`src/rtl/mem_access_unit.sv`:
```
// mem_access_unit: load/store front-end for a word-wide, byte-addressed
// little-endian data memory. Sub-word stores become read-modify-write pairs;
// loads are lane-extracted and zero/sign-extended into a registered result.
// Optional feature: define MEM_ACCESS_ALIGN_CHECK_EN to reject misaligned
// half/word accesses and size=11 through a FAULT state.
module mem_access_unit (
    input  logic        clk,
    input  logic        rst_n,
    input  logic        i_req,
    input  logic        i_we,
    input  logic [1:0]  i_size,
    input  logic        i_sign_ext,
    input  logic [31:0] i_addr,
    input  logic [31:0] i_wdata,
    output logic        o_ready,
    output logic        o_rvalid,
    output logic [31:0] o_rdata,
    output logic        o_fault,
    output logic        o_mem_we,
    output logic [31:0] o_mem_addr,
    output logic [31:0] o_mem_wdata,
    input  logic [31:0] i_mem_rdata
);

    localparam int unsigned DW = 32;
    localparam int unsigned HW = 16;
    localparam int unsigned BW = 8;

    typedef enum logic [2:0] {
        S_IDLE,
        S_LOAD,
        S_RD,
`ifdef MEM_ACCESS_ALIGN_CHECK_EN
        S_FAULT,
`endif
        S_WR
    } state_t;

    state_t          r_state;
    state_t          w_state_nxt;

    logic [1:0]      r_lane;
    logic [1:0]      r_size;
    logic            r_sign;
    logic [HW-1:0]   r_wdata;

    logic            r_rvalid;
    logic [DW-1:0]   r_rdata;
    logic            r_mem_we;
    logic [DW-1:0]   r_mem_addr;
    logic [DW-1:0]   r_mem_wdata;

    logic [BW-1:0]   w_byte;
    logic [HW-1:0]   w_half;
    logic [DW-1:0]   w_ld_val;
    logic [DW-1:0]   w_merge_val;

`ifdef MEM_ACCESS_ALIGN_CHECK_EN
    logic            r_fault;
    logic            w_misalign;

    // Rejected accesses: misaligned half/word or the reserved size
    always_comb begin
        w_misalign = (i_size == 2'b11)
                   || ((i_size == 2'b10) && (i_addr[1:0] != 2'b00))
                   || ((i_size == 2'b01) && i_addr[0]);
    end

    assign o_fault = r_fault;
`else
    assign o_fault = 1'b0;
`endif

    assign o_ready     = (r_state == S_IDLE);
    assign o_rvalid    = r_rvalid;
    assign o_rdata     = r_rdata;
    assign o_mem_we    = r_mem_we;
    assign o_mem_addr  = r_mem_addr;
    assign o_mem_wdata = r_mem_wdata;

    // FSM state register
    always_ff @(posedge clk or negedge rst_n) begin
        if (!rst_n) begin
            r_state <= S_IDLE;
        end else begin
            r_state <= w_state_nxt;
        end
    end

    // FSM next-state; size[1] set means a whole-word access
    always_comb begin
        w_state_nxt = r_state;
        case (r_state)
            S_IDLE: begin
                if (i_req) begin
`ifdef MEM_ACCESS_ALIGN_CHECK_EN
                    if (w_misalign)
                        w_state_nxt = S_FAULT;
                    else
`endif
                    if (!i_we)
                        w_state_nxt = S_LOAD;
                    else if (i_size[1])
                        w_state_nxt = S_WR;
                    else
                        w_state_nxt = S_RD;
                end
            end
            S_LOAD:  w_state_nxt = S_IDLE;
            S_RD:    w_state_nxt = S_WR;
            S_WR:    w_state_nxt = S_IDLE;
`ifdef MEM_ACCESS_ALIGN_CHECK_EN
            S_FAULT: w_state_nxt = S_IDLE;
`endif
            default: w_state_nxt = S_IDLE;
        endcase
    end

    // Lane extraction for loads and lane merge for sub-word stores
    always_comb begin
        case (r_lane)
            2'd0:    w_byte = i_mem_rdata[7:0];
            2'd1:    w_byte = i_mem_rdata[15:8];
            2'd2:    w_byte = i_mem_rdata[23:16];
            default: w_byte = i_mem_rdata[31:24];
        endcase
        w_half = r_lane[1] ? i_mem_rdata[31:16] : i_mem_rdata[15:0];

        case (r_size)
            2'b00:   w_ld_val = {{(DW-BW){r_sign & w_byte[BW-1]}}, w_byte};
            2'b01:   w_ld_val = {{(DW-HW){r_sign & w_half[HW-1]}}, w_half};
            default: w_ld_val = i_mem_rdata;
        endcase

        w_merge_val = i_mem_rdata;
        if (r_size == 2'b00) begin
            case (r_lane)
                2'd0:    w_merge_val[7:0]   = r_wdata[7:0];
                2'd1:    w_merge_val[15:8]  = r_wdata[7:0];
                2'd2:    w_merge_val[23:16] = r_wdata[7:0];
                default: w_merge_val[31:24] = r_wdata[7:0];
            endcase
        end else if (r_lane[1]) begin
            w_merge_val[31:16] = r_wdata;
        end else begin
            w_merge_val[15:0] = r_wdata;
        end
    end

    // Request capture, memory-side outputs and load result registers
    always_ff @(posedge clk or negedge rst_n) begin
        if (!rst_n) begin
            r_lane      <= 2'b00;
            r_size      <= 2'b00;
            r_sign      <= 1'b0;
            r_wdata     <= '0;
            r_rvalid    <= 1'b0;
            r_rdata     <= '0;
            r_mem_we    <= 1'b0;
            r_mem_addr  <= '0;
            r_mem_wdata <= '0;
`ifdef MEM_ACCESS_ALIGN_CHECK_EN
            r_fault     <= 1'b0;
`endif
        end else begin
            r_rvalid <= 1'b0;
`ifdef MEM_ACCESS_ALIGN_CHECK_EN
            r_fault  <= 1'b0;
`endif
            case (r_state)
                S_IDLE: begin
                    if (i_req) begin
                        r_lane  <= i_addr[1:0];
                        r_size  <= i_size;
                        r_sign  <= i_sign_ext;
                        r_wdata <= i_wdata[HW-1:0];
`ifdef MEM_ACCESS_ALIGN_CHECK_EN
                        if (w_misalign)
                            r_fault <= 1'b1;
                        else
`endif
                        begin
                            r_mem_addr <= {i_addr[31:2], 2'b00};
                            if (i_we && i_size[1]) begin
                                r_mem_we    <= 1'b1;
                                r_mem_wdata <= i_wdata;
                            end
                        end
                    end
                end
                S_LOAD: begin
                    r_rdata  <= w_ld_val;
                    r_rvalid <= 1'b1;
                end
                S_RD: begin
                    r_mem_wdata <= w_merge_val;
                    r_mem_we    <= 1'b1;
                end
                S_WR: begin
                    r_mem_we <= 1'b0;
                end
                default: begin
                end
            endcase
        end
    end

endmodule

```
`config.mk`:
```
export PLATFORM = asap7
export DESIGN_NAME = mem_access_unit
export DESIGN_NICKNAME = d
export VERILOG_FILES = /design/src/rtl/mem_access_unit.sv
export SDC_FILE = /design/constraint.sdc
export NUM_CORES = 1
export LEC_CHECK = 0
export ABC_CLOCK_PERIOD_IN_PS = 265
export BUFFER_PORTS_ARGS = -buffer_cell BUFx4_ASAP7_75t_R
export CAP_MARGIN = 40
export CORE_UTILIZATION = 46
export CORNER = TC
export CTS_CLUSTER_SIZE = 30
export DETAILED_ROUTE_END_ITERATION = 7
export GPL_ROUTABILITY_DRIVEN = 0
export PLACE_DENSITY_LB_ADDON = 0.15
export SYNTH_ARGS = -nofsm -noshare
export SYNTH_HDL_FRONTEND = slang
export SYNTH_SLANG_ARGS = --single-unit
```
`constraint.sdc`:
```
# times in ps, capacitances in fF
create_clock -name clk -period 265 [get_ports clk]
set_input_delay 53 -clock clk [delete_from_list [all_inputs] [get_ports clk]]
set_output_delay 53 -clock clk [all_outputs]
set_load 3 [all_outputs]
```
==> results of run 1 <==
==> flip-flops by register name, indices dropped and copies added, names as in the netlist <==
signal       cells
r_sign           1
o_mem_we         1
o_mem_addr      30
o_rdata         32
r_state          2
r_wdata         16
o_rvalid         1
r_lane           2
o_mem_wdata     32
r_size           2
==> cell usage after synthesis <==
| library cell | instances |
|---|---|
| NAND2x1_ASAP7_75t_R | 44 |
| BUFx6f_ASAP7_75t_R | 2 |
| DFFASRHQNx1_ASAP7_75t_R | 119 |
| NOR2x1_ASAP7_75t_R | 68 |
| OR3x1_ASAP7_75t_R | 35 |
| AO21x1_ASAP7_75t_R | 113 |
| AND3x1_ASAP7_75t_R | 3 |
| AOI21x1_ASAP7_75t_R | 21 |
| INVx1_ASAP7_75t_R | 113 |
| TIEHIx1_ASAP7_75t_R | 1 |
| TIELOx1_ASAP7_75t_R | 1 |
| AND2x2_ASAP7_75t_R | 14 |
| AO32x1_ASAP7_75t_R | 1 |
| AO221x1_ASAP7_75t_R | 2 |
| AO22x1_ASAP7_75t_R | 4 |
| BUFx2_ASAP7_75t_R | 49 |
| OA211x2_ASAP7_75t_R | 49 |
| AOI211x1_ASAP7_75t_R | 1 |
| OAI21x1_ASAP7_75t_R | 3 |
| AO222x2_ASAP7_75t_R | 6 |
| BUFx3_ASAP7_75t_R | 5 |
| AOI22x1_ASAP7_75t_R | 22 |
| OR2x2_ASAP7_75t_R | 1 |
| OA21x2_ASAP7_75t_R | 27 |
| OA22x2_ASAP7_75t_R | 18 |
==> worst register-to-register path, stage delays in order (launching register included) <==
cell	delay, ps
DFFASRHQNx1_ASAP7_75t_R	70
BUFx3_ASAP7_75t_R	33
BUFx12f_ASAP7_75t_R	26
AO21x1_ASAP7_75t_R	29
OA211x2_ASAP7_75t_R	34
OR3x1_ASAP7_75t_R	35
AOI22x1_ASAP7_75t_R	18
==> layer usage <==
| metal | part of all wire [%] | wire, um |
|---|---|---|
| M6 | 0 | 0 |
| M7 | 0 | 0 |
| M4 | 11 | 284 |
| M5 | 5.0 | 127 |
| M3 | 48 | 1241 |
| M2 | 35 | 907 |
==> through the flow <==
stage               power (W)  util [%]  hold slack (ps)  setup slack (ps)  instances
floorplan            0.002842         -            31.84            -10.06        842
global placement     0.003476     61.17            56.62            -6.075       1134
detailed placement   0.003486     61.17            56.77            -7.946       1134
CTS                  0.004102     65.85           0.7782            0.9954       1225
global route         0.004245     65.97           0.4807            -8.249       1227
finish               0.004109     65.97            4.617           -0.6865       1227
==> cell families after synthesis <==
| kind of cell | after synthesis | synth area share [%] |
|---|---|---|
| other cells | 2 | 0.08925 |
| buf+inv | 169 | 9.430 |
| compound gates | 267 | 29.73 |
| simple gates | 165 | 14.73 |
| flops | 119 | 46.02 |
==> path summary, 6_finish.rpt <==
path / startpoint / end / slack [ps] / cells past startpoint
max in group asynchronous: rst_n / o_rdata[13] / 155 / 4
worst max-delay path: r_lane[1] / o_mem_wdata[12] / -0.7 / 6
worst min register to register: o_mem_we / o_mem_we / 57 / 1
worst min-delay path: i_wdata[26] / o_mem_wdata[26] / 5 / 3
min in group asynchronous: rst_n / r_wdata[15] / 17 / 3
worst max register to register: r_lane[1] / o_mem_wdata[12] / -0.7 / 6
==> where the power goes <==
group | switching, W | internal (W) | total (W)
clock | 0.000235 | 0.000328 | 0.000563
sequential | 0.000214 | 0.000940 | 0.00115
combinational | 0.00116 | 0.00123 | 0.00239
total | 0.00161 | 0.00250 | 0.00411
==> repair_timing <==
item / 4_1_cts / 5_1_grt
endpoints found under the setup margin: 42 / 75
gates resized for setup: 9 / 10
pin swaps: 0 / 4
setup buffers: 5 / 0
gates cloned: 1 / 1
hold buffers: 54 / 2
endpoints found under the hold margin: 83 / 2
==> cell type report <==
cell class / count / area, um2 / share of cell area, %
sequential: 119 / 45.11 / 32.89
clock inverter: 10 / 0.8456 / 0.6166
multi-input combinational: 433 / 43.92 / 32.02
inverter: 113 / 5.016 / 3.657
tie: 122 / 5.336 / 3.891
clock buffer: 21 / 4.024 / 2.934
tap: 106 / 3.091 / 2.254
timing repair buffer: 303 / 29.80 / 21.73
==> flow_results.org, run 1 <==
** Status
- The run finished, with violations left.
- The checks that failed: setup timing.

** Floorplanning
- During I/O placement, the number of pins put on the boundary was 203.
- Core ar. :: 207.9 um2
- Starting utilization of the core area :: 47.16%
- After floorplanning, the core was divided into 53 placement rows.
- From bottom edge to top edge, the die measures 16.60 um.
- The die covers 275.5 um2.
- Die Wd :: 16.60 um

** Global routing
- For this run the aggregate overflow at the end of global routing stands at 0.
- The first global-routing pass estimated 3934 um of wire.
- The number of global-route vias before repair came to 7634.
- The global routing stage identified its most utilized layer as M2.
- Routing usage on M2 :: 24.49%
- Total GRT Usage :: 11.15%
- M3 capacity usage during global routing :: 22.12%
- Pin count of the biggest net entering global routing :: 53
- Global routing used 4.038% of the available M4 tracks.

** Timing
- RSZ-0062 raised after global routing :: yes
- Setup slack of the critical path after layout :: -0.6865 ps
- Final hold vios :: 0
- Setup-violating endpoint count in the final report :: 4
- Dividing the final minimum period by the clock period gives 100.3%.
- Max-Slew Margin vs Limit :: 62.61%
- Setup total negative slack on the finished layout was measured at -1.785 ps.
- At the pin with the least slew margin, the transition time is 119.7 ps.
- Maximum clock frequency :: 3.764 GHz
- Final-report max-slew violation count :: 0
- Across the routed clock network, the largest skew measured is 4.449 ps.
- Final critical path time including I/O delays and setup :: 265.7 ps

** Yosys
- Share of the yosys chip area belonging to registers :: 46.02%
- Mean post-synth cell area :: 0.1358 um2
- For this run, the number of Yosys warnings is 1.
- In this run the cell area of the synthesized design comes to 98.02 um2.
- Synthesis produced a netlist whose cell count is 722.
- Biggest area contributors in the synthesized netlist :: DFFASRHQNx1_ASAP7_75t_R 46%, AO21x1_ASAP7_75t_R 10%, NOR2x1_ASAP7_75t_R 6.1%
- Number of distinct library cells after synthesis :: 25
- The synthesized design contains 119 register bits.
- Yosys top cell by area :: DFFASRHQNx1_ASAP7_75t_R
- In this run the biggest area consumer among cell types represents 46.02% of the synthesized area.

** Placement
- IO buf count :: 199
- Placement-stage cell area :: 127.2 um2
- Once detailed placement completed, the half-perimeter wirelength came to 1929 um.

** Power and ir drop
- Dividing total power by cell area gives a power density of 29960 nW/um2.
- The analysis attributes to cell leakage a power of 99.93 nW.
- Maximum resistive drop on vdd :: 8704 uV

** Worst setup path
- The worst setup path is of the reg2reg kind.
- Number of buffer and inverter stages on the critical path :: 2
- STA classifies the critical path startpoint as a flip-flop.
- Data arrives at the worst endpoint at 326 ps.
- CP top delay family :: compound AO/OA/AOI/OAI gates
- Critical Path Sink Type :: flip-flop
- Cell chain of the critical path :: BUFx3 > BUFx12f > AO21x1 > OA211x2 > OR3x1 > AOI22x1
- Along the worst path, the maximum fanout reaches 33.
- Data required, critical path :: 325 ps
- Master of the slowest instance on the critical path :: DFFASRHQNx1_ASAP7_75t_R
- Delay of the slowest cell on the worst path :: 70 ps

** Detailed routing
- In the routed design, unresolved DRC markers number 0.
- The detailed router placed 8285 vias in this run.
- Wire length per cell after detailed routing :: 2.086 um
- Antenna-violating nets left :: 0
- Post-Route WL :: 2560 um
- Average via count per standard cell :: 6.752
- In this run, the number of DRC markers left after iteration 0 of detailed routing was 193.
- Count of TritonRoute iterations in the first routing pass :: 5

** Layout
- The number of antenna diodes in the final layout is 0.
- Summing all non-filler instances in the final layout gives an area of 137.1 um2.
- Layout net count :: 1212
- The top cell types in the final layout, fill and taps aside, are 199 x BUFx4_ASAP7_75t_R, 119 x DFFASRHQNx1_ASAP7_75t_R, 119 x TIEHIx1_ASAP7_75t_R, 112 x AO21x1_ASAP7_75t_R, 110 x INVx1_ASAP7_75t_R.
- In the final layout, the share of cells above drive strength 1 is 40.68%.
- Area growth, synth to finish :: 39.91%
- Most common cell after layout, fill and taps aside :: BUFx4_ASAP7_75t_R
- # fillers :: 1187

** Job
- Total of max-cap violations :: 0

** Clock network
- The cell sitting at the root of the clock tree is a BUFx4_ASAP7_75t_R.
- CTS tree :: done
- Worst skew pair latency :: 83 ps
- The clock drives 119 sinks.
- Number of buffers between clock root and the deepest sink :: 2
- Counting the buffers created by CTS gives 17.
- In this run the number of H-tree levels came out at 4.
- Register clock-pin slew on the reported worst setup and hold paths :: 14 ps

** Min path
- The path class of the tightest hold or removal check is in2reg.
Power figures use the tool's default switching activity.
==> run 2: changes to the inputs <==
--- a/config.mk
+++ b/config.mk
@@ -5,14 +5,17 @@
 export SDC_FILE = /design/constraint.sdc
 export NUM_CORES = 1
 export LEC_CHECK = 0
-export ABC_CLOCK_PERIOD_IN_PS = 265
+export ABC_CLOCK_PERIOD_IN_PS = 240
 export BUFFER_PORTS_ARGS = -buffer_cell BUFx4_ASAP7_75t_R
 export CAP_MARGIN = 40
-export CORE_UTILIZATION = 46
+export CELL_PAD_IN_SITES_DETAIL_PLACEMENT = 1
+export CELL_PAD_IN_SITES_GLOBAL_PLACEMENT = 2
+export CORE_UTILIZATION = 31
 export CORNER = TC
 export CTS_CLUSTER_SIZE = 30
 export DETAILED_ROUTE_END_ITERATION = 7
 export GPL_ROUTABILITY_DRIVEN = 0
+export HOLD_SLACK_MARGIN = 15.0
 export PLACE_DENSITY_LB_ADDON = 0.15
 export SYNTH_ARGS = -nofsm -noshare
 export SYNTH_HDL_FRONTEND = slang
==> constraint.sdc (replaced) <==
# times in ps, capacitances in fF
create_clock -name clk -period 240 [get_ports clk]
set_input_delay 48 -clock clk [delete_from_list [all_inputs] [get_ports clk]]
set_output_delay 48 -clock clk [all_outputs]
set_load 3 [all_outputs]
==> run 2 against run 1 <==
  * The run still ends with setup timing unresolved
  * Critical path depth is 1 lower
  * Cell count up 16%
  * Fmax down 1.8%
  * Worst setup slack worse by 30 ps
  * Sequential share of layout area shrank 4.1 points
  * Utilization down 16 points
  * Clock skew is 0.63 ps higher
  * Total power increased by 27%
  * Global-route usage fell by 1.5 points
  * Combinational power up 37%
  * Clock power increased by 23%
  * Cell area grew 14%
  * Critical path type unchanged
  * Largest power group unchanged
  * Highest routed layer unchanged
==> flow_results.org, run 2 (same netlist as run 1, synthesis figures left out) <==
** Worst setup path
- Critical Path Sink Type :: flip-flop
- Master of the slowest instance on the critical path :: DFFASRHQNx1_ASAP7_75t_R
- Max FO, Critical Path :: 8
- The most numerous cell type found on the critical path is OA211x2_ASAP7_75t_R.
- Data required, critical path :: 315 ps
- Grouping stages by cell kind, the critical path spends the most delay in compound AO/OA/AOI/OAI gates.
- Type of element launching the critical path :: flip-flop
- Startpoint of the lowest-slack register-to-register path :: r_lane[0]
- Walking the worst path, the cells encountered are OR3x1 > OA211x2 > OA211x2 > OA21x2 > OA22x2.
- For flop-to-flop paths, the worst setup slack is -31 ps.
- Critical path class :: reg2reg
- Worst r2r dst :: o_rdata[26]
- Reg2reg path depth :: 5
- Number of buffer and inverter stages on the critical path :: 0
- For the worst setup path, the data arrival time is 346 ps.
- In this design, the stage delay of the slowest critical-path cell is 76 ps.

** Layout
- The filler cells instantiated in the layout total 2171.
- The library cell used most frequently in the layout, excluding fill and tap cells, is BUFx2_ASAP7_75t_R.
- From synthesis to final layout, the design area changed by 59.84%.
- Cells with a size suffix above 1 make up 49.81% of the layout.
- Antenna cell count :: 0
- The final layout contains 1391 nets.
- Measured on the finished design, the core utilization comes to 50.40%.
- Most frequent cells in the layout :: 134 x BUFx2_ASAP7_75t_R, 120 x BUFx4_ASAP7_75t_R, 119 x DFFASRHQNx1_ASAP7_75t_R, 119 x TIEHIx1_ASAP7_75t_R, 115 x BUFx3_ASAP7_75t_R

** Floorplanning
- In this run the core area contains 65 standard-cell rows.
- Die Wd :: 19.78 um
- The core region is 310.8 um2.
- Die height :: 19.78 um
- For this configuration, the core starts out at a cell density of 31.53%.
- The die covers 391.3 um2.
- 203 I/O pins were placed.

** Detailed routing
- Number of remaining DRC errors :: 0
- Average via count per standard cell :: 6.418
- Antenna-violating nets left :: 0
- The detailed router placed 9171 vias in this run.
- Wires add up to 3233 um.
- The first TritonRoute pass finished after 4 iterations.
- The detailed router finished its first iteration with 223 violations.
- After detailed routing, the average wire length per cell comes to 2.262 um.

** Placement
- Dpl hpwl :: 2240 um
- IO buf count :: 199

** Timing
- Based on the critical path, the design can be clocked at up to 3.696 GHz.
- Slew at the pin closest to its max-slew limit :: 90.51 ps
- The final hold violation count came to 0.
- Dividing the final minimum period by the clock period gives 112.7%.
- Final-report max-slew violation count :: 0
- Final critical path time including I/O delays and setup :: 270.5 ps
- Final setup skew :: 5.075 ps
- Setup-violating endpoint count in the final report :: 67
- Setup TNS after final layout :: -1366 ps
- Max-Slew Margin vs Limit :: 71.72%
- Setup repair after global routing could not meet its margin everywhere.
- Setup slack of the critical path after layout :: -30.55 ps

** Clock network
- Root cell of the clock tree :: BUFx4_ASAP7_75t_R
- TritonCTS created 17 clock buffers.
- The clock net in this run drives a total of 119 sinks.
- CTS tree :: done
- Clock-pin slew was measured on the worst setup and hold paths at 15 ps.
- Worst skew pair latency :: 85 ps
- Number of buffers between clock root and the deepest sink :: 2
- CTS built an H-tree with a depth of 4.

** Power and ir drop
- Power density relative to cell area :: 33300 nW/um2
- The worst-case IR drop observed on VDD is 8852 uV.
- Cell leakage power :: 123.7 nW

** Job
- Total of max-cap violations :: 0

** Status
- Outcome :: finished, violations left
- Failing checks :: setup timing

** Min path
- The path class of the tightest hold or removal check is in2reg.
- Worst Hold Depth :: 3
- Worst Hold Path EP :: o_mem_wdata[19]
- Origin of the worst min-delay path :: i_wdata[19]

** Global routing
- The number of global-route vias before repair was 8739.
- Total GRT Usage :: 9.615%
- Global routing finished with a remaining overflow of 0.
- Entering global routing, the biggest net connects 37 pins.
- The first global-routing pass estimated 4656 um of wire.
[run 2: cell types whose count changed in the layout (fill, tap and decap cells not counted), moves of 9 or more]
cell,before,now
BUFx2_ASAP7_75t_R,57,134
BUFx3_ASAP7_75t_R,31,115
BUFx4_ASAP7_75t_R,199,120
BUFx4f_ASAP7_75t_R,1,43
BUFx6f_ASAP7_75t_R,15,68
NOR2x1_ASAP7_75t_R,68,59
NOR2x2_ASAP7_75t_R,0,9
[run 2: worst reg2reg max path: stages (launching register included)]
cell and delay, ps:
DFFASRHQNx1_ASAP7_75t_R 76, OR3x1_ASAP7_75t_R 35, OA211x2_ASAP7_75t_R 35, OA211x2_ASAP7_75t_R 43, OA21x2_ASAP7_75t_R 40, OA22x2_ASAP7_75t_R 32
[run 2: per-layer routing]
layer | track usage, % | routed length [um]
M2 | 20.58 | 1254
M3 | 20.29 | 1642
M4 | 3.355 | 225
M5 | 2.560 | 111
M6 | 0 | 0
M7 | 0 | 0
[run 2: area by class of cell]
| class | instances | area, um2 | area share, % |
|---|---|---|---|
| Clock buffer | 26 | 5.088 | 3.248 |
| Sequential cell | 119 | 45.11 | 28.79 |
| Clock inverter | 4 | 0.3208 | 0.2047 |
| Inverter | 113 | 5.016 | 3.201 |
| Multi-Input combinational cell | 434 | 44.59 | 28.46 |
| Timing Repair Buffer | 481 | 47.43 | 30.27 |
| Tie cell | 122 | 5.336 | 3.406 |
| Tap cell | 130 | 3.791 | 2.419 |
[run 2: power breakdown]
part / total, W / switching (W) / internal [W]
Sequential: 0.00124 / 0.000207 / 0.00104
Combinational: 0.00328 / 0.00151 / 0.00177
Clock: 0.000695 / 0.000256 / 0.000439
[run 2: per-stage QoR]
step,setup slack [ps],hold slack [ps],area [um2],std cells,power (W)
6_report,-30.55,19.91,156.7,1429,0.005218
5_1_grt,-35.35,15.03,156.7,1429,0.005391
4_1_cts,-27.27,15.53,150.9,1387,0.004967
3_5_place_dp,-35.94,57.26,130.4,1177,0.003988
3_3_place_gp,-32.06,56.84,130.4,1177,0.003978
2_1_floorplan,-34.73,26.84,105.0,842,0.003205
[run 2: repair_timing]
item,in CTS,in global routing
pin swaps,8,2
endpoints found under the hold margin,101,2
setup buffers,48,37
cloned,2,3
resized for setup,47,95
setup endpoints to repair,128,148
hold buffers,130,2
[run 2: how the worst max path moves through the flow]
stage	end	from	cells after the start	slack, ps
final	o_rdata[26]	r_lane[0]	5	-31
after global routing	o_rdata[14]	r_lane[1]	7	-35
after CTS	o_rdata[26]	r_lane[1]	6	-27
after detailed placement	o_rdata[28]	r_lane[0]	5	-36
after global placement	o_rdata[20]	r_lane[0]	5	-32
after floorplan	o_rdata[21]	r_lane[0]	6	-35
